==> src/rtl/vga_timing_pattern_gen.sv <==
// VGA timing generator with built-in test patterns; outputs registered 1 clk after the counters, free-running (no backpressure).
// Optional macro VGA_BORDER_EN forces an all-ones border on the first/last active row and column.
module vga_timing_pattern_gen #(
  parameter int CLK_DIV    = 4,
  parameter int H_ACTIVE   = 640,
  parameter int H_FP       = 16,
  parameter int H_SYNC     = 96,
  parameter int H_BP       = 48,
  parameter int V_ACTIVE   = 480,
  parameter int V_FP       = 10,
  parameter int V_SYNC     = 2,
  parameter int V_BP       = 33,
  parameter int H_SYNC_POL = 0,
  parameter int V_SYNC_POL = 0,
  parameter int COLOR_W    = 4,
  parameter int CHK_SHIFT  = 5,
  parameter int CW         = 10
) (
  input  logic               clk,
  input  logic               rst,
  input  logic [1:0]         mode,
  input  logic [COLOR_W-1:0] sw_red,
  input  logic [COLOR_W-1:0] sw_green,
  input  logic [COLOR_W-1:0] sw_blue,
  output logic               h_sync,
  output logic               v_sync,
  output logic               de,
  output logic [CW-1:0]      x_pixel,
  output logic [CW-1:0]      y_pixel,
  output logic [COLOR_W-1:0] red_port,
  output logic [COLOR_W-1:0] green_port,
  output logic [COLOR_W-1:0] blue_port,
  output logic               pix_en,
  output logic               line_start,
  output logic               frame_start
);

  localparam int H_TOTAL = H_ACTIVE + H_FP + H_SYNC + H_BP;
  localparam int V_TOTAL = V_ACTIVE + V_FP + V_SYNC + V_BP;
  localparam int DW      = (CLK_DIV > 1) ? $clog2(CLK_DIV) : 1;
  localparam int BAR_W   = (H_ACTIVE >= 8) ? H_ACTIVE / 8 : 1;

  localparam logic [DW-1:0] DIV_MAX = DW'(CLK_DIV - 1);
  localparam logic [CW-1:0] H_MAX   = CW'(H_TOTAL - 1);
  localparam logic [CW-1:0] V_MAX   = CW'(V_TOTAL - 1);
  localparam logic [CW-1:0] H_ACT   = CW'(H_ACTIVE);
  localparam logic [CW-1:0] V_ACT   = CW'(V_ACTIVE);
  localparam logic [CW-1:0] HS_BEG  = CW'(H_ACTIVE + H_FP);
  localparam logic [CW-1:0] HS_END  = CW'(H_ACTIVE + H_FP + H_SYNC);
  localparam logic [CW-1:0] VS_BEG  = CW'(V_ACTIVE + V_FP);
  localparam logic [CW-1:0] VS_END  = CW'(V_ACTIVE + V_FP + V_SYNC);
  localparam logic [CW-1:0] BAR_MAX = CW'(BAR_W - 1);
  localparam logic          HS_ON   = (H_SYNC_POL != 0);
  localparam logic          VS_ON   = (V_SYNC_POL != 0);
`ifdef VGA_BORDER_EN
  localparam logic [CW-1:0] H_LAST  = CW'(H_ACTIVE - 1);
  localparam logic [CW-1:0] V_LAST  = CW'(V_ACTIVE - 1);
`endif

  logic [DW-1:0] r_div;
  logic [CW-1:0] r_h;
  logic [CW-1:0] r_v;
  logic [1:0]    r_mode;
  logic          r_adv;
  logic [CW-1:0] r_bar_pos;
  logic [2:0]    r_bar_idx;

  logic               w_stb;
  logic               w_h_wrap;
  logic [CW-1:0]      w_h_nxt;
  logic [CW-1:0]      w_v_nxt;
  logic               w_de;
  logic [COLOR_W-1:0] w_red;
  logic [COLOR_W-1:0] w_green;
  logic [COLOR_W-1:0] w_blue;

  assign w_stb    = (r_div == DIV_MAX);
  assign w_h_wrap = (r_h == H_MAX);
  assign w_h_nxt  = w_h_wrap ? '0 : r_h + 1'b1;
  assign w_v_nxt  = w_h_wrap ? ((r_v == V_MAX) ? '0 : r_v + 1'b1) : r_v;
  assign w_de     = (r_h < H_ACT) && (r_v < V_ACT);

  // r_adv marks the clk right after a counter step, so the output stage can tag that pixel.
  always_ff @(posedge clk or posedge rst) begin
    if (rst) begin
      r_div     <= '0;
      r_h       <= '0;
      r_v       <= '0;
      r_mode    <= 2'd0;
      r_adv     <= 1'b0;
      r_bar_pos <= '0;
      r_bar_idx <= 3'd0;
    end else begin
      r_adv <= w_stb;
      r_div <= w_stb ? '0 : r_div + 1'b1;
      if (w_stb) begin
        r_h <= w_h_nxt;
        r_v <= w_v_nxt;
        if (w_h_nxt == '0 && w_v_nxt == '0)
          r_mode <= mode;
        if (w_h_nxt == '0) begin
          r_bar_pos <= '0;
          r_bar_idx <= 3'd0;
        end else if (r_bar_pos == BAR_MAX) begin
          r_bar_pos <= '0;
          if (r_bar_idx != 3'd7)
            r_bar_idx <= r_bar_idx + 3'd1;
        end else begin
          r_bar_pos <= r_bar_pos + 1'b1;
        end
      end
    end
  end

  // Bar colours {R,G,B}: R = ~idx[1], G = ~idx[2], B = ~idx[0] reproduces 111,110,011,...,000.
  always_comb begin
    w_red   = '0;
    w_green = '0;
    w_blue  = '0;
    if (w_de) begin
      case (r_mode)
        2'd0: begin
          w_red   = sw_red;
          w_green = sw_green;
          w_blue  = sw_blue;
        end
        2'd1: begin
          w_red   = {COLOR_W{~r_bar_idx[1]}};
          w_green = {COLOR_W{~r_bar_idx[2]}};
          w_blue  = {COLOR_W{~r_bar_idx[0]}};
        end
        2'd2: begin
          if (r_h[CHK_SHIFT] ^ r_v[CHK_SHIFT]) begin
            w_red   = sw_red;
            w_green = sw_green;
            w_blue  = sw_blue;
          end
        end
        default: begin
          w_red   = COLOR_W'(r_h >> 6);
          w_green = COLOR_W'(r_v >> 6);
          w_blue  = sw_blue;
        end
      endcase
`ifdef VGA_BORDER_EN
      if (r_h == '0 || r_h == H_LAST || r_v == '0 || r_v == V_LAST) begin
        w_red   = '1;
        w_green = '1;
        w_blue  = '1;
      end
`endif
    end
  end

  always_ff @(posedge clk or posedge rst) begin
    if (rst) begin
      h_sync      <= ~HS_ON;
      v_sync      <= ~VS_ON;
      de          <= 1'b0;
      x_pixel     <= '0;
      y_pixel     <= '0;
      red_port    <= '0;
      green_port  <= '0;
      blue_port   <= '0;
      pix_en      <= 1'b0;
      line_start  <= 1'b0;
      frame_start <= 1'b0;
    end else begin
      h_sync      <= (r_h >= HS_BEG && r_h < HS_END) ? HS_ON : ~HS_ON;
      v_sync      <= (r_v >= VS_BEG && r_v < VS_END) ? VS_ON : ~VS_ON;
      de          <= w_de;
      x_pixel     <= w_de ? r_h : '0;
      y_pixel     <= w_de ? r_v : '0;
      red_port    <= w_red;
      green_port  <= w_green;
      blue_port   <= w_blue;
      pix_en      <= r_adv;
      line_start  <= r_adv && (r_h == '0);
      frame_start <= r_adv && (r_h == '0) && (r_v == '0);
    end
  end

endmodule

==> config.mk <==
export PLATFORM = ihp-sg13g2
export DESIGN_NAME = vga_timing_pattern_gen
export DESIGN_NICKNAME = d
export VERILOG_FILES = /design/src/rtl/vga_timing_pattern_gen.sv
export SDC_FILE = /design/constraint.sdc
export NUM_CORES = 1
export LEC_CHECK = 0
export ABC_AREA = 1
export BUFFER_PORTS_ARGS = -buffer_cell sg13g2_buf_2
export CORE_MARGIN = 24
export CORE_UTILIZATION = 50
export DETAILED_ROUTE_END_ITERATION = 6
export PLACE_DENSITY = 0.74
export RECOVER_POWER = 25
export SETUP_SLACK_MARGIN = 0.4
export SLEW_MARGIN = 20
export SYNTH_ARGS = -nofsm -noshare
export SYNTH_HDL_FRONTEND = slang
export SYNTH_SLANG_ARGS = --single-unit
==> constraint.sdc <==
create_clock -name clk -period 3.9 [get_ports clk]
set_input_delay 0.39 -clock clk [delete_from_list [all_inputs] [get_ports clk]]
set_output_delay 0.39 -clock clk [all_outputs]
set_load 0.05 [all_outputs]
==> results of run 1 <==
layer usage:
layer   vias to the layer above  wire length (um)  track usage [%]
Metal1                     1407                 -                -
Metal4                        2               206                0
Metal5                        -                 3                0
Metal3                       45              4549            9.368
Metal2                     1139              5858            15.67
final timing paths:
kind,from,to,slack [ps],depth (start not counted)
setup / recovery,r_h[8],r_mode[0],2320,13
hold / removal,r_adv,pix_en,210,0
setup reg to reg,r_h[8],r_mode[0],2320,13
hold reg to reg,r_adv,pix_en,210,0
max in group asynchronous,rst,red_port[1],2610,6
min in group asynchronous,rst,x_pixel[1],370,2
area by class of cell:
type                    instances  area share (%)
flip-flops and latches         75           52.03
clock inverters                 5          0.3854
repair buffers                 72           8.736
tie cells                       1          0.1028
inverters                      45           3.597
clock buffers                  17           5.550
multi-input cells             237           29.60
cells in the final DEF (no fill, tap or decap):
cell	count
dfrbpq_1	75
nand2_1	58
buf_2	52
nor2_1	49
inv_1	47
a21oi_1	37
nand3_1	20
buf_1	20
nor3_1	18
buf_8	16
xnor2_1	10
o21ai_1	8
nand4_1	8
nor2_2	7
nand2_2	5
nor2b_1	5
nor4_1	4
nand2b_1	3
inv_2	2
inv_4	1
and2_1	1
nor4_2	1
nor3_2	1
xor2_1	1
mux2_2	1
tielo	1
buf_4	1
registers in the layout, indices dropped and copies added (netlist names), 4 cells and up:
name        flops
r_v            10
r_bar_pos      10
r_h            10
y_pixel         9
red_port        4
green_port      4
blue_port       4
x_pixel        10
through the flow:
step           utilization, %  worst slack, ps  area (sq um)  power (mW)
2_1_floorplan               -             1998          6080       1.050
3_3_place_gp            57.13             2305          6646       1.058
3_5_place_dp            57.13             2251          6646       1.059
4_1_cts                 60.73             2343          7065       1.566
5_1_grt                 60.70             2157          7062       1.604
6_report                60.70             2319          7062       1.556
kinds of logic after synthesis:
family          synth area share (%)
compound gates                 6.714
xor+xnor                       2.626
buf+inv                        5.013
flops                          60.43
mux                           0.3283
other cells                   0.1194
simple gates                   24.77
where the power goes:
group | total (mW) | switching (mW) | internal (mW)
sequential | 1.02 | 0.000311 | 1.02
combinational | 0.0242 | 0.0169 | 0.00720
clock | 0.507 | 0.194 | 0.313
==> flow_summary.ini, run 1 <==
[outcome]
status = finished with violations
violations = fanout limit

[logic_synthesis]
syn_inst = 365
netlist_top_cells_count = dfrbpq_1, nand2_1, nor2_1, inv_1, a21oi_1
yosysMostFrequentCell = dfrbpq_1
syn_area_sq_um = 6080
netlist_top_cells_area = dfrbpq_1, nand2_1, nor2_1
synthFlopType = dfrbpq_1
synth_seq_cells = 75
ys_seq_area_share_pct = 60.43
yosysWarnings = 1
yosysTopAreaCell = dfrbpq_1
synth_nets = 381
yosysUniqueCellTypes = 24
avgSynthCellArea_sq_um = 16.66
synth_top_area_share_pct = 60.43

[finish]
final_nets = 465
fillCellCount = 623
instances_no_fill = 452
multiInputGateArea_sq_um = 2090
drive_above_1_share_pct = 19.25
seq_area_sq_um = 3674
syn_to_final_growth_pct = 16.14
antenna_cells = 0

[route]
drt_iter0_markers = 91
post_drt_wl_per_cell_um = 23.49
vias = 2593
firstDrtPassIters = 4
drc = 0
routed_wl_mm = 10.62
routed_via_density = 5.737
ant_nets = 0

[sta]
fin_crit_sh_pct = 40.53
drv_fanout = 1
maxSlewViolCount = 0
finalCriticalPeriod_ps = 1581
worst_pin_slew_ps = 272.4
skew_ps = 2.998
slew_headroom_pct = 89.13
final.setup.tns_ps = 0
hold_viol = 0
rsz0062_at_grt = false
finalSetupViolations = 0
fmax_ghz = 0.6326
whs_ps = 209.5

[clock_network]
ctsHtreeMaxLevel = 4
clkSinkCount = 75
cts_resized = 0
post-cts-setup-buffers = 0
insertion_delay_ps = 330
root_buffer = buf_4
holdBufCountCts = 0
cts_tree = done
clk_pin_slew_worst_paths_ps = 30
cts_made_buffers = 17
clk_path_buf_depth = 2

[placed_design]
gp_congestion = 0.4822
dp_hpwl_mm = 8.382
dpl.cell_count = 430
port_buffers = 52

[hold_path]
hold_class = reg -> reg

[critical_path]
crit_top_cell = nand2_1
endpoint_kind = flip-flop
worstPathMaxFanout = 6
crit_chain = nand2_2, inv_1, nand2_1, nor2_2, nand2_1, nand2_1, nor2_1, nor2_1, nand3_1, nor2_2, nand3_1, nand2_1, nand2_1
startpoint_type = flip-flop
critPathTopFamily = simple AND/OR/NAND/NOR gates
arrival_ps = 1800
critPathMaxStageDelay_ps = 270
crit_buf_inv = 1
cp_slowest_cell = dfrbpq_1
critPathKind = reg -> reg
cp.required_ps = 4120

[global_routing]
antenna_found_initial = 0
grtUsageTotal_pct = 6.080
grt_pass1_vias = 2733
grt_overflow = 0
grt_start_max_net_pins = 17
grt_first_pass_wirelength_mm = 16.88

[floorplan]
fp.dieW_um = 158.3
nWellTaps = 0
start_util_pct = 52.26
fp.dieH_um = 158.3
rows = 28
ioPinCount = 54
die_area_sq_um = 25050
core_area_sq_um = 11630

[pwr]
power.density_nw_per_um2 = 220.3
p_leak_nw = 319.5
worst_ir_drop_vdd_v = 0.003524

[flow_run]
cap_violations = 0
Power figures use the tool's default switching activity.
==> inputs of run 2 (changes only) <==
==> constraint.sdc (replaced) <==
create_clock -name clk -period 1.6 [get_ports clk]
set_input_delay 0.16 -clock clk [delete_from_list [all_inputs] [get_ports clk]]
set_output_delay 0.16 -clock clk [all_outputs]
set_load 0.05 [all_outputs]
==> flow_summary.ini, run 2 (same netlist as run 1, synthesis figures left out) <==
[finish]
antenna_cells = 0
final_nets = 532
most-common-layout-cells = buf_1, dfrbpq_1, buf_2
syn_to_final_growth_pct = 31.93
final_common_cell = buf_1
drive_above_1_share_pct = 28.84
post-route-util_pct = 68.95
fillCellCount = 533

[critical_path]
reg2reg_depth = 14
crit_chain = nand2_2, nor2_2, nand3_1, buf_1, buf_1, buf_2, inv_2, a21oi_2, inv_2, a21oi_2, nor2_2, nand2_2, nor4_2, nand2b_1
critPathMaxStageDelay_ps = 200
crit_cells = 14
crit_buf_inv = 5
critPathKind = reg -> reg
endpoint_kind = flip-flop
r2r_slack_ps = 130
critPathTopFamily = simple AND/OR/NAND/NOR gates
startpoint_type = flip-flop
arrival_ps = 1690
cp_slowest_cell = dfrbpq_2
worstPathMaxFanout = 4
r2r-end = r_bar_idx[1]
cp.required_ps = 1820
r2r_start = r_h[1]

[floorplan]
ioPinCount = 54
start_util_pct = 52.26
rows = 28
core_area_sq_um = 11630
die_area_sq_um = 25050
fp.dieW_um = 158.3
nWellTaps = 0
fp.dieH_um = 158.3

[hold_path]
hold_depth = 0
holdPathEnd = pix_en
hold_start = r_adv
hold_class = reg -> reg

[clock_network]
clk_path_buf_depth = 2
clk_pin_slew_worst_paths_ps = 30
ctsHtreeMaxLevel = 4
cts_tree = done
clkSinkCount = 75
insertion_delay_ps = 340
root_buffer = buf_4
cts_made_buffers = 17

[sta]
drv_fanout = 1
fin_crit_sh_pct = 91.74
rsz0062_at_grt = true
slew_headroom_pct = 88.83
hold_viol = 0
maxSlewViolCount = 0
finalSetupViolations = 0
fmax_ghz = 0.6813
worst_pin_slew_ps = 280.2
finalCriticalPeriod_ps = 1468
whs_ps = 217.9
skew_ps = 4.623
final.setup.tns_ps = 0

[route]
routed_via_density = 5.852
wl_metal4_um = 729
drt_iter0_markers = 326
post_drt_wl_per_cell_um = 24.20
wl_metal2_mm = 7.138
routed_wl_mm = 12.75
drc = 0
firstDrtPassIters = 4
vias = 3084
ant_nets = 0
route.metal3.wl_mm = 4.886

[flow_run]
cap_violations = 0

[placed_design]
gp_congestion = 0.4877
dp_hpwl_mm = 8.387
port_buffers = 52

[outcome]
status = finished with violations
violations = fanout limit

[pwr]
power.density_nw_per_um2 = 486.8
finalPower_mw = 3.905
worst_ir_drop_vdd_v = 0.006038
p_leak_nw = 282.8

[global_routing]
antenna_found_initial = 0
grt_start_max_net_pins = 17
grt_overflow = 0
grt_pass1_vias = 2960
grtUsageTotal_pct = 6.959
grt_first_pass_wirelength_mm = 19.07
==> run 2: routing by layer <==
| layer | share of wire [%] | GRT usage (%) |
|---|---|---|
| Metal2 | 56 | 19.27 |
| Metal3 | 38 | 9.539 |
| Metal4 | 5.7 | 0.2038 |
| Metal5 | 0 | 0 |
==> run 2: worst max path at each step <==
stage	startpoint	endpoint	slack, ps
floorplan	r_h[0]	r_mode[0]	350
global placement	r_h[6]	r_mode[0]	130
detailed placement	r_h[1]	r_mode[0]	100
CTS	r_h[1]	r_mode[0]	210
global route	r_h[1]	r_mode[0]	8
finish	r_h[1]	r_bar_idx[1]	130
==> run 2: area by class of cell <==
type	count	area (sq um)	area share [%]
Clock buffer	25	450.0	5.610
Tie cell	1	7.258	0.09048
Clock inverter	5	27.22	0.3393
Inverter	45	268.5	3.348
Multi-Input combinational cell	237	2277	28.39
Sequential cell	75	3692	46.03
Timing Repair Buffer	139	1299	16.20
==> run 2: repair_timing <==
action	4_1_cts	5_1_grt
setup endpoints to repair	20	27
setup buffers	32	16
hold buffers	14	0
pin swaps	17	25
gates resized for setup	20	34
cloned	0	0
endpoints found under the hold margin	14	0
==> run 2: through the flow <==
stage / setup slack, ps / cell area (sq um) / cells
after floorplan: 352.1 / 6105 / 365
after global placement: 127.6 / 6713 / 435
after detailed placement: 95.69 / 6713 / 435
after CTS: 213.7 / 7731 / 511
after global routing: 8.310 / 8021 / 527
final: 132.2 / 8021 / 527
==> run 2: worst reg2reg max path, delay by kind of cell, from the launching register on <==
family / cells / stage delay (ps)
buffers and inverters: 5 / 350
AOI/OAI and AO/OA: 2 / 90
DFF: 1 / 200
and+or+nand+nor: 7 / 710
==> run 2: power by group <==
group | internal, mW | switching [mW]
clock | 0.819 | 0.505
combinational | 0.0362 | 0.0457
sequential | 2.50 | 0.00120
==> inputs of run 3 (changes only) <==
==> constraint.sdc (replaced) <==
create_clock -name clk -period 1.6 [get_ports clk]
set_input_delay 0.08 -clock clk [delete_from_list [all_inputs] [get_ports clk]]
set_output_delay 0.08 -clock clk [all_outputs]
set_load 0.05 [all_outputs]
==> flow_summary.ini, run 3 (same netlist as run 1, synthesis figures left out) <==
[pwr]
power.density_nw_per_um2 = 488.1
switching_power_mw = 0.5505
p_int_mw = 3.367
worst_ir_drop_vdd_v = 0.005076
power_frac_clock_pct = 34.1
p_seq_share_pct = 63.8
p_leak_nw = 283.2
power_switching_share_pct = 14.05
comb_power_share_pct = 2.1

[placed_design]
placed_area_sq_um = 6713
port_buffers = 52
dpl.cell_count = 435
dp_hpwl_mm = 8.625
gp_congestion = 0.4852

[sta]
final.setup.tns_ps = 0
whs_ps = 222.6
finalCriticalPeriod_ps = 1490
fin_crit_sh_pct = 93.12
fmax_ghz = 0.6712
slew_headroom_pct = 89.12
drv_fanout = 1
finalSetupViolations = 0
maxSlewViolCount = 0
worst_pin_slew_ps = 272.8
skew_ps = 7.282
hold_viol = 0
rsz0062_at_grt = true

[clock_network]
clk_path_buf_depth = 2
insertion_delay_ps = 340
cts_tree = done
clk_pin_slew_worst_paths_ps = 30
ctsHtreeMaxLevel = 4
clkSinkCount = 75
cts_made_buffers = 17
root_buffer = buf_4

[floorplan]
rows = 28
nWellTaps = 0
fp.dieW_um = 158.3
core_area_sq_um = 11630
start_util_pct = 52.26
ioPinCount = 54
fp.dieH_um = 158.3
die_area_sq_um = 25050

[critical_path]
cp.required_ps = 1810
startpoint_type = flip-flop
arrival_ps = 1700
critPathKind = reg -> reg
worstPathMaxFanout = 3
endpoint_kind = flip-flop

[global_routing]
grt_pass1_vias = 2970
antenna_found_initial = 0
grtUsageTotal_pct = 6.752
grt_overflow = 0
grt_first_pass_wirelength_mm = 18.73
grt_start_max_net_pins = 17

[route]
routed_via_density = 5.701
ant_nets = 0
vias = 3050
drc = 0
firstDrtPassIters = 4
drt_iter0_markers = 200
post_drt_wl_per_cell_um = 23.02
routed_wl_mm = 12.32

[finish]
final_common_cell = buf_1
antenna_cells = 0
multiInputGateArea_sq_um = 2221
fillCellCount = 531
seq_area_sq_um = 3692
final_area_sq_um = 8027
final_nets = 538
most-common-layout-cells = buf_1, dfrbpq_1, nand2_1
drive_above_1_share_pct = 22.99
syn_to_final_growth_pct = 32.02
instances_no_fill = 535

[hold_path]
hold_class = reg -> reg

[flow_run]
cap_violations = 0

[outcome]
status = finished with violations
violations = fanout limit
-- run 3: changes by cell type in the layout (fill, tap and decap cells not counted), sizes merged --
cell         previous run  this run
dlygate4sd3            14        15
buf                   150       157
-- run 3: power groups by stage --
stage,clock [mW],combinational [mW],sequential (mW)
final,1.34,0.0818,2.50
after global routing,1.44,0.0900,2.50
after CTS,1.36,0.0846,2.50
after detailed placement,0,0.0615,2.52
after global placement,0,0.0597,2.52
after floorplan,0,0.0227,2.53
-- run 3: path summary, 6_finish.rpt --
check,start,endpoint,slack [ps],cells after the start
setup / recovery,r_h[1],r_mode[1],110,14
hold / removal,r_adv,pix_en,220,0
setup reg to reg,r_h[1],r_mode[1],110,14
hold reg to reg,r_adv,pix_en,220,0
max in group asynchronous,rst,blue_port[2],630,5
min in group asynchronous,rst,r_div[1],420,3
-- run 3: stage by stage --
stage               setup slack (ps)  total power, mW  util, %
floorplan                      352.1            2.555        -
global placement               141.0            2.583    57.70
detailed placement             97.34            2.585    57.70
CTS                            180.0            3.943    67.45
global route                   5.258            4.026    69.00
finish                         110.1            3.918    69.00
-- run 3: worst max-delay path: stages (launching register included) --
cell and delay [ps]:
dfrbpq_1 190, nand2_2 60, nor2_2 100, nand3_1 160, buf_2 130, nand2_1 40, nand2_2 50, nor2_2 70
nand2_2 70, nor2_1 70, nand3_1 110, nor2_2 90, nand3_1 120, nand2_1 60, nand2_1 50
-- run 3: per-layer routing --
layer	global-route usage (%)	vias to the layer above	routed length, um
Metal5	0	-	5
Metal4	0	2	619
Metal3	9.597	111	4858
Metal2	18.45	1361	6833
Metal1	-	1576	-
-- run 3: layout make-up --
type | count | area share [%]
Clock buffer | 27 | 5.787
Clock inverter | 5 | 0.3391
Inverter | 45 | 3.345
Multi-Input combinational cell | 237 | 27.67
Sequential cell | 75 | 46.00
Tie cell | 1 | 0.09042
Timing Repair Buffer | 145 | 16.77
-- run 3: timing repair --
item,CTS,global route
endpoints found under the hold margin,17,0
pin swaps,21,22
endpoints found under the setup margin,22,23
gates resized for setup,22,28
hold buffers,15,0
setup buffers,40,13
